`src/rtl/mu0_pkg.sv`:
```
// Shared encodings for the MU0 control unit: opcodes, FSM states, ALU codes,
// datapath mux selects and the bundled control vector.
package mu0_pkg;

    typedef enum logic [1:0] {
        ST_FETCH   = 2'b00,
        ST_EXECUTE = 2'b01,
        ST_HALT    = 2'b10
    } state_t;

    localparam logic [3:0] OP_LDA = 4'd0;
    localparam logic [3:0] OP_STA = 4'd1;
    localparam logic [3:0] OP_ADD = 4'd2;
    localparam logic [3:0] OP_SUB = 4'd3;
    localparam logic [3:0] OP_JMP = 4'd4;
    localparam logic [3:0] OP_JGE = 4'd5;
    localparam logic [3:0] OP_JNE = 4'd6;
    localparam logic [3:0] OP_STP = 4'd7;

    localparam logic [1:0] ALU_PASS_Y = 2'b00;
    localparam logic [1:0] ALU_ADD    = 2'b01;
    localparam logic [1:0] ALU_INC    = 2'b10;
    localparam logic [1:0] ALU_SUB    = 2'b11;

    localparam logic SEL_ACC = 1'b0;
    localparam logic SEL_PC  = 1'b1;
    localparam logic SEL_DIN = 1'b0;
    localparam logic SEL_IR  = 1'b1;
    localparam logic ADDR_PC = 1'b0;
    localparam logic ADDR_IR = 1'b1;

    typedef struct packed {
        logic       x_sel;
        logic       y_sel;
        logic       addr_sel;
        logic       pc_en;
        logic       ir_en;
        logic       acc_en;
        logic [1:0] m;
        logic       rd;
        logic       wr;
        logic       halted;
    } ctrl_t;

    // Opcodes whose execute cycle touches memory (LDA, STA, ADD, SUB).
    function automatic logic is_mem_op(input logic [3:0] op);
        return (op <= OP_SUB);
    endfunction

endpackage

```
`src/rtl/mu0_ctrl_decode.sv`:
```
// Combinational decode of (state, opcode, N, Z) into the MU0 control vector
// and the next FSM state.
module mu0_ctrl_decode
    import mu0_pkg::*;
(
    input  state_t     i_state,
    input  logic [3:0] i_op,
    input  logic       i_n,
    input  logic       i_z,
    output ctrl_t      o_ctrl,
    output state_t     o_next
);

    logic w_take;

    assign w_take = (i_op == OP_JMP)
                 || ((i_op == OP_JGE) && !i_n)
                 || ((i_op == OP_JNE) && !i_z);

    always_comb begin
        // NOTE: every output gets a default first so no path can infer a latch.
        o_ctrl = '0;
        o_next = ST_FETCH;
        case (i_state)
            ST_FETCH: begin
                o_ctrl.addr_sel = ADDR_PC;
                o_ctrl.rd       = 1'b1;
                o_ctrl.ir_en    = 1'b1;
                o_ctrl.x_sel    = SEL_PC;
                o_ctrl.m        = ALU_INC;
                o_ctrl.pc_en    = 1'b1;
                o_next          = ST_EXECUTE;
            end
            ST_EXECUTE: begin
                case (i_op)
                    OP_LDA: begin
                        o_ctrl.addr_sel = ADDR_IR;
                        o_ctrl.rd       = 1'b1;
                        o_ctrl.y_sel    = SEL_DIN;
                        o_ctrl.m        = ALU_PASS_Y;
                        o_ctrl.acc_en   = 1'b1;
                    end
                    OP_STA: begin
                        o_ctrl.addr_sel = ADDR_IR;
                        o_ctrl.wr       = 1'b1;
                    end
                    OP_ADD, OP_SUB: begin
                        o_ctrl.addr_sel = ADDR_IR;
                        o_ctrl.rd       = 1'b1;
                        o_ctrl.x_sel    = SEL_ACC;
                        o_ctrl.y_sel    = SEL_DIN;
                        o_ctrl.m        = (i_op == OP_SUB) ? ALU_SUB : ALU_ADD;
                        o_ctrl.acc_en   = 1'b1;
                    end
                    OP_JMP, OP_JGE, OP_JNE: begin
                        // An untaken conditional jump leaves every control low.
                        if (w_take) begin
                            o_ctrl.y_sel = SEL_IR;
                            o_ctrl.m     = ALU_PASS_Y;
                            o_ctrl.pc_en = 1'b1;
                        end
                    end
                    OP_STP:  o_next = ST_HALT;
                    default: ;
                endcase
            end
            ST_HALT: begin
                o_ctrl.halted = 1'b1;
                o_next        = ST_HALT;
            end
            default: o_next = ST_FETCH;
        endcase
    end

endmodule

```
`src/rtl/mu0_ctrl_fsm.sv`:
```
// MU0 control unit: state register plus decode. Define MU0_MEM_READY_EN to add
// the Mem_Rdy input that stalls memory cycles until the memory is ready.
module mu0_ctrl_fsm
    import mu0_pkg::*;
#(
    parameter int OPW = 4,
    parameter int MW  = 2
) (
    input  logic           Clk,
    input  logic           Reset,
    input  logic [OPW-1:0] F,
    input  logic           N,
    input  logic           Z,
`ifdef MU0_MEM_READY_EN
    input  logic           Mem_Rdy,
`endif
    output logic           X_sel,
    output logic           Y_sel,
    output logic           Addr_sel,
    output logic           PC_En,
    output logic           IR_En,
    output logic           Acc_En,
    output logic [MW-1:0]  M,
    output logic           Rd,
    output logic           Wr,
    output logic           Halted
);

    state_t r_state;
    state_t w_next;
    ctrl_t  w_ctrl;
    logic   w_advance;

    mu0_ctrl_decode u_decode (
        .i_state (r_state),
        .i_op    (4'(F)),
        .i_n     (N),
        .i_z     (Z),
        .o_ctrl  (w_ctrl),
        .o_next  (w_next)
    );

`ifdef MU0_MEM_READY_EN
    logic w_mem_cycle;

    assign w_mem_cycle = (r_state == ST_FETCH)
                      || ((r_state == ST_EXECUTE) && is_mem_op(4'(F)));
    // A waiting memory cycle keeps its strobes but may not commit any register.
    assign w_advance   = !w_mem_cycle || Mem_Rdy;
`else
    assign w_advance   = 1'b1;
`endif

    assign X_sel    = w_ctrl.x_sel;
    assign Y_sel    = w_ctrl.y_sel;
    assign Addr_sel = w_ctrl.addr_sel;
    assign PC_En    = w_ctrl.pc_en  & w_advance;
    assign IR_En    = w_ctrl.ir_en  & w_advance;
    assign Acc_En   = w_ctrl.acc_en & w_advance;
    assign M        = MW'(w_ctrl.m);
    assign Rd       = w_ctrl.rd;
    assign Wr       = w_ctrl.wr;
    assign Halted   = w_ctrl.halted;

    always_ff @(posedge Clk) begin
        // NOTE: state uses non-blocking assignment so every reader sees the pre-edge value.
        if (Reset) begin
            r_state <= ST_FETCH;
        end else if (w_advance) begin
            r_state <= w_next;
        end
    end

endmodule

```
`config.mk`:
```
export PLATFORM = asap7
export DESIGN_NAME = mu0_ctrl_fsm
export DESIGN_NICKNAME = d
export VERILOG_FILES = /design/src/rtl/mu0_pkg.sv /design/src/rtl/mu0_ctrl_decode.sv /design/src/rtl/mu0_ctrl_fsm.sv
export SDC_FILE = /design/constraint.sdc
export NUM_CORES = 1
export LEC_CHECK = 0
export ABC_AREA = 1
export BUFFER_PORTS_ARGS = -buffer_cell BUFx2_ASAP7_75t_R
export CORE_AREA = 1 1 5.1 5.3
export CORNER = BC
export DETAILED_ROUTE_END_ITERATION = 10
export DIE_AREA = 0 0 6.1 6.3
export PLACE_DENSITY = 0.61
export SYNTH_ARGS = -nofsm -noshare
export SYNTH_HDL_FRONTEND = slang
export SYNTH_HIERARCHICAL = 1
export SYNTH_MINIMUM_KEEP_SIZE = 0
export SYNTH_SLANG_ARGS = --single-unit
```
`constraint.sdc`:
```
# times in ps, capacitances in fF
create_clock -name Clk -period 160 [get_ports Clk]
set_input_delay 32 -clock Clk [delete_from_list [all_inputs] [get_ports Clk]]
set_output_delay 32 -clock Clk [all_outputs]
set_load 1 [all_outputs]
```
Word-level counts from Yosys, hierarchy flattened --
Cells that the tools add are included.
Storage, ports and cells: register bits 2, bits in latches 0, memory bits (writable) 0, ROM bits 0, bits of input ports 8, output and inout port bits 11, logic and storage cells 38, memories kept 0
Cells by class: $add $sub $neg 0, multiply operators 0, div/mod/pow operators 0, $lt $le $gt $ge 0, eq/ne operators 9, shift-type cells 0, multiplexer cells 16, bitwise gates (word level) 0, reductions and logical operators 12
Operators by type and width (count):
- $eq 4x3->1 const B | 4
- $mux 1 | 10
- $eq 4x2->1 const B | 2
- $mux 2 | 3
- $pmux 2 s3 | 1
- $pmux 3 s2 | 1
- $reduce_or 3->1 | 2
- $eq 4x1->1 const B | 1
- $logic_not 4->1 | 1
- $pmux 2 s2 | 1
- $reduce_or 4->1 | 1
- $eq 2x1->1 const B | 1
- $eq 2x2->1 const B | 1
- $logic_and 1x1->1 | 2
- $logic_not 1->1 | 2
- $logic_not 2->1 | 1
- $logic_or 1x1->1 | 2
- $reduce_or 2->1 | 1

Longest topological paths before layout --
Gate-level depths: netlist of the first run.
word-level depth 7, mapped depth 7, depth with buffers taken out 6

Modules after synthesis --
The synthesis of the first run kept the hierarchy.
By module, submodules not included:
- mu0_ctrl_decode | times used 1, cells an instance 31, area each 3.091 um^2, sequential area each 0.000 um^2
- mu0_ctrl_fsm | times used 1, cells an instance 8, area each 1.079 um^2, sequential area each 0.583 um^2

Least setup slack after synthesis of the first run --
OpenSTA, ideal clock, no wires.
path kind reg-to-output, start point reg r_state[1], end point out X_sel, arrival 111.3 ps, required time 128.0 ps, slack 16.7 ps, stages on the path, launching flop included 6, buffers on the path 1, cells stage by stage DFFHQNx1 > INVx1 > INVx1 > NAND2x2 > INVx1 > BUFx2
On the way: word-level cells in the longest chain between the ends 2
Ends and longest elaborated chain:
- start, declared | line mu0_ctrl_fsm.sv:29 | state_t r_state;
- start signal, assigned | line mu0_ctrl_fsm.sv:70 | r_state <= w_next;
- $logic_not 2->1
- $mux 1
- end, declared | line mu0_ctrl_fsm.sv:17 | output logic X_sel,
No other way between the ends.

Final worst setup path of the first run --
start point reg r_state[1], end point out M[0]
On the way: word-level cells in the longest chain between the ends 2, elaborated cells on any way between the ends 3, those cells by class eq/ne (1); mux (1); reduce/logical (1)
Ends and longest elaborated chain:
- $eq 2x1->1 / $logic_not 2->1 (equally long branches) | line mu0_ctrl_decode.sv:24 | case (i_state)
- $pmux 3 s2 (*) | line mu0_ctrl_decode.sv:24
- end, declared | line mu0_ctrl_fsm.sv:23 | output logic [MW-1:0] M,
Every way passes the cells marked *; elsewhere a longest branch is shown, timed or not.

==> results of run 1 <==
kinds of logic (layout without fill, tap and decap cells):
kind of cell	count (synthesis)	in the layout	share of synthesized area
AND/OR/NAND/NOR	19	19	0.552
AO/OA/AOI/OAI	5	5	0.140
flip-flops	2	2	0.140
buffers and inverters	13	35	0.168
cell usage in the layout, fill, tap and decap left out, types with 2 or more instances in the layout:
cell type	Yosys	layout
DFFHQNx1	2	2
NOR2x1	3	3
INVx1	7	3
BUFx3	0	11
INVx2	3	7
BUFx2	2	13
NAND2x1	5	5
NOR2x2	5	5
OAI21x1	5	5
NAND2x2	3	3
worst paths after layout:
path	startpoint	end	cells past startpoint
max	r_state[1]	M[0]	5
min	Reset	r_state[1]	2
max reg2reg	r_state[1]	r_state[1]	7
min reg2reg	r_state[1]	r_state[1]	5
worst max-delay path, delay by kind of cell (launching register included):
family	cells	cell delay, ps
flip-flops	1	35
AND/OR/NAND/NOR	3	37
buffers and inverters	2	29
routing by layer:
layer,vias up,global-route usage,wire [µm]
M1,154,-,-
M2,155,0.0439,25
M3,23,0.0431,28
M4,11,0.0229,11
M5,0,0.0218,7
M6,0,0,0
M7,-,0,0
through the flow:
stage                     utilization  setup slack [ps]
final                           0.419             0.755
after global routing            0.419             -4.17
after CTS                       0.409            -0.438
after detailed placement        0.379              10.6
after global placement          0.379              11.7
after floorplan                     -              16.7
cell type report:
class / count / area, µm² / area share
timing repair buffer: 21 / 1.69 / 0.246
inverter: 11 / 0.612 / 0.0892
tap: 30 / 0.875 / 0.127
sequential: 2 / 0.583 / 0.0849
clock buffer: 3 / 0.219 / 0.0318
multi-input combinational: 24 / 2.89 / 0.420
power breakdown:
| group | internal, mW | switching [mW] |
|---|---|---|
| clock network | 0.0245 | 0.0107 |
| logic | 0.0189 | 0.0220 |
| registers | 0.0200 | 0.000431 |
| total | 0.0634 | 0.0332 |
what timing repair did:
action,CTS,global route
endpoints found under the setup margin,10,11
resized for setup,7,5
pin swaps,4,3
setup buffers,2,1
==> flow_metrics.tcl, run 1 <==
set metrics [dict create \
    outcome "finished clean" \
    relSlewSlack 0.922 \
    ctsHoldBuffers 0 \
    ant_nets 0 \
    worstMarginPinSlew_ps 24.9 \
    synth.cell_area_um2 4.17 \
    crit_path_end_kind "output pin" \
    dp_hpwl_um 67.6 \
    finalPower_mw 0.0965 \
    cts_inserted_buffers 3 \
    slew_viol_final 0 \
    via_per_inst 3.77 \
    ys_ff_latch 2 \
    regMostFlops "r_state" \
    num_vias 343 \
    ir_drop_mv 1.47 \
    fin_crit_sh 0.995 \
    rsz0062_at_grt "yes" \
    port_buffers 18 \
    required_ps 128 \
    fin_nets 71 \
    clk_pin_slew_ps 6 \
    final.setup.tns_ps 0 \
    yosysSeqAreaShare 0.140 \
    final_area_um2 6.87 \
    reg_top3 "r_state: 2 flops" \
    die_h_um 6.30 \
    arrival_ps 127 \
    crit_slowest_cell "DFFHQNx1" \
    grt_pass1_wl_um 122 \
    start_util 0.254 \
    synth_nets 47 \
    synthArstFlopShare 0 \
    numClockSinks 2 \
    hold_class "input pin to register" \
    grt.total_usage 0.0261 \
    power_leakage_nw 4.45 \
    drive_gt1_frac 0.705 \
    crit_path_max_incr_delay_ps 35 \
    htree_levels 1 \
    tritoncts "built" \
    syn_avg_cell_area_um2 0.107 \
    synth_area_leaders "NOR2x2, DFFHQNx1, OAI21x1" \
    synthFlopType "DFFHQNx1" \
    drt-initial-drc-count 1 \
    clk_latency_ps 24 \
    synthToLayoutAreaGrowth_pct 64.7 \
    synth_common_cells "INVx1, NAND2x1, NOR2x2, OAI21x1" \
    worst_clock_skew_ps 0.715 \
    max-clock-path-buffers 2 \
    crit_path_start_kind "register" \
    placed_cell_area_um2 6.21 \
    finalHoldViolations 0 \
    worstPathCellList "INVx2 -> NOR2x2 -> NAND2x2 -> NOR2x1 -> BUFx3" \
    n_fill_cell 109 \
    grt_max_degree 5 \
    pin_count 19 \
    setup_viol 0 \
    wl_per_cell_um 0.802 \
    rrSetupSlack_ps 35 \
    period_needed_ps 159 \
    hold_ws_ps 19.7 \
    place.gp.congestion 0.485 \
    p_per_area_nw_per_um2 14100 \
    crit_fanout 4 \
    place_inst 85 \
    die-area_um2 38.4 \
    grt_remaining_overflow 0 \
    drc 0 \
    synth_cell_type_count 13 \
    yosys_warnings 33 \
    synth.top_cell.area_share 0.175 \
    cts_root_buffer "BUFx2" \
    fmax_mhz 6280 \
    grt_pass1_vias 359 \
    core_um2 16.4 \
    synth.most_common_cell "INVx1" \
    routed_wl_um 73 \
    final_cell_count_no_fill 91 \
    yosysTopAreaCell "NOR2x2" \
    n_antenna_cell 0 \
    syn_inst 39 \
    worstSetupPathType "register to output pin" \
    rows 15 \
    chipWidth_um 6.10 \
    max-cap-violations 0 \
    drt_pass1_iterations 2 \
    largest_reg_flops 2 \
]
Power figures use the tool's default switching activity.
==> inputs of run 2 (changes only) <==
==> constraint.sdc (replaced) <==
# times in ps, capacitances in fF
create_clock -name Clk -period 160 [get_ports Clk]
set_input_delay 16 -clock Clk [delete_from_list [all_inputs] [get_ports Clk]]
set_output_delay 16 -clock Clk [all_outputs]
set_load 1 [all_outputs]
==> run 2 against run 1 <==
- cell area decreased by 6.2%
- global-route usage increased by 0.12 points
- register-to-register slack better by 6 ps
- fmax is 5.7% higher
- via count down 3.8%
- flip-flop and latch count stayed put
- non-clock buffer count is 3 lower
- critical endpoint is now X_sel
- highest routed layer unchanged
==> flow_metrics.tcl, run 2 (synthesis results as in run 1) <==
set metrics [dict create \
    outcome "finished clean" \
    hold_ws_ps 3.81 \
    drt_pass1_iterations 2 \
    worstPathCellList "INVx2 -> INVx1 -> NAND2x2 -> INVx1 -> BUFx2" \
    drt-initial-drc-count 1 \
    cp_num_buf_inv 4 \
    htree_levels 1 \
    rows 15 \
    layout_setup_ws_ps 9.29 \
    final_area_um2 6.44 \
    die-area_um2 38.4 \
    setup_viol 0 \
    hold_class "input pin to register" \
    relSlewSlack 0.919 \
    pre_cts_ws_ps 26.2 \
    power_leakage_nw 3.84 \
    port_buffers 18 \
    tritoncts "built" \
    finalPower_mw 0.0915 \
    hold_start "Reset" \
    grt.total_usage 0.0273 \
    via_per_inst 3.75 \
    worst_clock_skew_ps 0.669 \
    clk_pin_slew_ps 6 \
    rr_worst_depth 6 \
    crit_slowest_cell "DFFHQNx1" \
    reg_top3 "r_state: 2 flops" \
    hold_depth 2 \
    seq_area_um2 0.583 \
    cts_setup_buffers 0 \
    largest_reg_flops 2 \
    worstMarginPinSlew_ps 25.9 \
    hold-path-endpoint "r_state[1]" \
    place_inst 85 \
    fin_crit_sh 0.942 \
    cts_inserted_buffers 3 \
    worstSetupPathType "register to output pin" \
    final.setup.tns_ps 0 \
    max-clock-path-buffers 2 \
    grt_remaining_overflow 0 \
    num_vias 330 \
    finalHoldViolations 0 \
    crit_fanout 4 \
    r2r_start "r_state[1]" \
    place.gp.congestion 0.485 \
    grt_pass1_wl_um 129 \
    p_per_area_nw_per_um2 14200 \
    required_ps 144 \
    cts_root_buffer "BUFx2" \
    multiInputGateArea_um2 2.89 \
    grt_pass1_vias 355 \
    crit_path_max_incr_delay_ps 35 \
    slew_viol_final 0 \
    cp_top_family "buffers and inverters" \
    n_fill_cell 104 \
    placed_cell_area_um2 6.21 \
    crit_path_end_kind "output pin" \
    arrival_ps 135 \
    fin_nets 68 \
    drive_gt1_frac 0.638 \
    fmax_mhz 6640 \
    drc 0 \
    n_antenna_cell 0 \
    start_util 0.254 \
    clk_latency_ps 24 \
    numClockSinks 2 \
    final_cell_count_no_fill 88 \
    crit_path_start_kind "register" \
    wl_per_cell_um 0.818 \
    chipWidth_um 6.10 \
    synthToLayoutAreaGrowth_pct 54.5 \
    rrSetupSlack_ps 42 \
    dp_hpwl_um 69.7 \
    period_needed_ps 151 \
    ant_nets 0 \
    core_um2 16.4 \
    fin_util 0.393 \
    max-cap-violations 0 \
    layout_common_cells "BUFx2, INVx1, NOR2x2, NAND2x1, OAI21x1" \
    ir_drop_mv 1.28 \
    rsz0062_at_grt "no" \
    worst_path_most_repeated_cell "INVx1" \
    r2r_end "r_state[0]" \
    pin_count 19 \
    routed_wl_um 72 \
    setup.worst_path.start "r_state[1]" \
    regMostFlops "r_state" \
    layout_commonest_cell "BUFx2" \
    die_h_um 6.30 \
    grt_max_degree 5 \
]
-- run 2: where the power goes --
group / switching [mW] / internal, mW / leakage [nW]
sequential: 0.000256 / 0.0200 / 0.322
clock: 0.0106 / 0.0245 / 0.130
combinational: 0.0211 / 0.0150 / 3.39
-- run 2: worst max path at each step --
| stage | end | slack (ps) | cells after the start |
|---|---|---|---|
| 4_1_cts | IR_En | 0.05 | 5 |
| 3_5_place_dp | IR_En | 26 | 5 |
| 3_3_place_gp | IR_En | 28 | 5 |
| 5_1_grt | X_sel | 3 | 5 |
| 6_report | X_sel | 9 | 5 |
| 2_1_floorplan | r_state[0] | 24 | 7 |
-- run 2: layout make-up --
type                       count  area share
multi-input combinational     24       0.448
timing repair buffer          18       0.204
tap                           30       0.136
sequential                     2      0.0905
inverter                      11      0.0882
clock buffer                   3      0.0339
-- run 2: per-layer routing --
metal	wire (µm)	vias to the layer above	global-route usage
M5	7	0	0.0218
M2	26	150	0.0511
M3	27	21	0.0423
M6	0	0	0
M1	-	148	-
M4	11	11	0.0229
M7	0	-	0
-- run 2: repair_timing --
| item | in CTS | in global routing |
|---|---|---|
| resized for setup | 0 | 1 |
| hold buffers | 0 | 0 |
| endpoints found under the setup margin | 0 | 2 |
==> inputs of run 3 (changes only) <==
- ABC_AREA: 1 -> default
- PLACE_DENSITY: 0.61 -> 0.56
==> run 3 against run 2 <==
- sequential power barely moved
- routed wire length rose by 2.8%
- clock skew barely moved
- largest cell class unchanged
- critical path type unchanged
- synthesized cell count fell by 13%
- cell area fell by 14%
- area after synthesis fell by 18%
==> flow_metrics.tcl, run 3 <==
set metrics [dict create \
    tritoncts "built" \
    grt.total_usage 0.0267 \
    numClockSinks 2 \
    cp_num_buf_inv 3 \
    hold_start "Reset" \
    ant_nets 0 \
    place.gp.congestion 0.459 \
    synthArstFlopShare 0 \
    rows 15 \
    yosysSeqAreaShare 0.171 \
    worstPathCellList "INVx2 -> INVx3 -> AND3x2 -> AND3x2 -> BUFx2" \
    grt_pass1_wl_um 123 \
    dr_wl_m4_um 14 \
    num_vias 325 \
    intPower_mw 0.0613 \
    relSlewSlack 0.908 \
    final.setup.tns_ps 0 \
    crit_path_start_kind "register" \
    core_um2 16.4 \
    grt_max_degree 7 \
    period_needed_ps 155 \
    largest_reg_flops 2 \
    wl_per_cell_um 0.902 \
    grt_pass1_vias 311 \
    comb_power_share 0.358 \
    crit_fanout 5 \
    reg_top3 "r_state: 2 flops" \
    rrSetupSlack_ps 37 \
    dp_hpwl_um 67.2 \
    slew_viol_final 0 \
    setup_viol 0 \
    hold-path-endpoint "r_state[0]" \
    drive_gt1_frac 0.712 \
    yosysTopAreaCell "DFFHQNx1" \
    r2r_start "r_state[1]" \
    max-cap-violations 0 \
    drt-initial-drc-count 4 \
    hold_depth 3 \
    crit_path_max_incr_delay_ps 37 \
    final_cell_count_no_fill 82 \
    synth_nets 42 \
    arrival_ps 139 \
    crit_path_end_kind "output pin" \
    worst_path_most_repeated_cell "AND3x2" \
    routed_wl_um 74 \
    syn_inst 34 \
    hold_class "input pin to register" \
    rsz0062_at_grt "no" \
    outcome "finished clean" \
    p_per_area_nw_per_um2 15300 \
    via_per_inst 3.96 \
    rr_worst_depth 5 \
    synth.most_common_cell "AND2x2" \
    synth_area_leaders "DFFHQNx1, AND2x2, AO21x1" \
    ys_ff_latch 2 \
    fmax_mhz 6450 \
    n_antenna_cell 0 \
    regMostFlops "r_state" \
    p_switching_mw 0.0237 \
    clk_latency_ps 24 \
    cts_inserted_buffers 3 \
    layout_common_cells "BUFx2, AND2x2, INVx1, AO21x1" \
    ir_drop_mv 4.58 \
    required_ps 144 \
    fin_nets 62 \
    grt_remaining_overflow 0 \
    syn_avg_cell_area_um2 0.100 \
    synth.cell_area_um2 3.41 \
    htree_levels 1 \
    worstMarginPinSlew_ps 29.5 \
    finalHoldViolations 0 \
    die-area_um2 38.4 \
    top_layer "M5" \
    worstSetupPathType "register to output pin" \
    drc 0 \
    synth_common_cells "AND2x2, INVx1, AO21x1" \
    setup.worst_path.start "r_state[1]" \
    fin_crit_sh 0.969 \
    port_buffers 18 \
    chipWidth_um 6.10 \
    start_util 0.208 \
    place_inst 79 \
    cts_root_buffer "BUFx2" \
    finalPower_mw 0.0850 \
    cp_top_family "simple AND/OR/NAND/NOR gates" \
    synth.top_cell.area_share 0.171 \
    p_sw_frac 0.279 \
    synthFlopType "DFFHQNx1" \
    yosys_warnings 33 \
    drt_pass1_iterations 2 \
    synth_cell_type_count 17 \
    max-clock-path-buffers 2 \
    synthToLayoutAreaGrowth_pct 62.8 \
    clkPwrFrac 0.404 \
    wl_m2_um 24 \
    seqPwrFrac 0.238 \
    layout_commonest_cell "BUFx2" \
    pin_count 19 \
    r2r_end "r_state[1]" \
    clk_pin_slew_ps 5 \
    ctsHoldBuffers 0 \
    m3_wirelength_um 28 \
    crit_slowest_cell "DFFHQNx1" \
    worst_clock_skew_ps 0.634 \
    power_leakage_nw 3.50 \
    die_h_um 6.30 \
]
[run 3: changes by cell type after synthesis, moves of 2 or more]
cell,before,now
NAND2x1,5,2
AND2x2,1,6
NAND2x2,3,0
OAI21x1,5,1
INVx1,7,5
INVx2,3,1
NOR2x2,5,0
AO21x1,0,4
[run 3: timing repair]
item                       CTS  global route
gates resized for setup      1             1
gates cloned                 0             0
setup endpoints to repair    1             1
setup buffers                0             0
[run 3: logic make-up (layout without fill, tap and decap cells)]
logic type,count (synthesis),count (layout),share of synthesized area
AOI/OAI and AO/OA,7,7,0.209
buffers and inverters,10,28,0.188
DFF,2,2,0.171
and+or+nand+nor,15,15,0.432
[run 3: how the worst max path moves through the flow]
stage                            end  depth (start not counted)
after global placement            Wr                          5
after floorplan           r_state[1]                          5
final                             Wr                          5
after global routing              Wr                          5
after detailed placement          Wr                          5
after CTS                         Wr                          5
[run 3: layer usage]
layer | track usage | vias up
M7 | 0 | -
M6 | 0 | 0
M5 | 0.0218 | 0
M4 | 0.0275 | 10
M3 | 0.0415 | 26
M2 | 0.0449 | 149
M1 | - | 140
[run 3: power groups by stage]
stage                     sequential [mW]  clock, mW  combinational [mW]
after floorplan                    0.0205          0              0.0200
after global placement             0.0205          0              0.0307
after detailed placement           0.0205          0              0.0307
after CTS                          0.0203     0.0349              0.0308
after global routing               0.0203     0.0364              0.0321
final                              0.0203     0.0344              0.0304
[run 3: layout make-up]
cell class                 count  area [µm²]
clock buffer                   3       0.219
sequential                     2       0.583
multi-input combinational     22        2.20
fill                         100        10.8
tap                           30       0.875
timing repair buffer          18        1.31
inverter                       7       0.365
[run 3: stage by stage]
stage               setup slack (ps)  utilization  cell area, µm²  hold WS, ps
CTS                             2.16        0.338            5.54         9.41
global placement                24.3        0.324            5.31         34.8
finish                          5.01        0.339            5.55         9.52
floorplan                       34.6            -            3.41         21.7
global route                   0.290        0.339            5.55         9.44
detailed placement              24.4        0.324            5.31         34.8
[run 3: worst min-delay path: cells and delay by family]
family                 cells  cell delay, ps
and+or+nand+nor            1              12
buffers and inverters      2              15
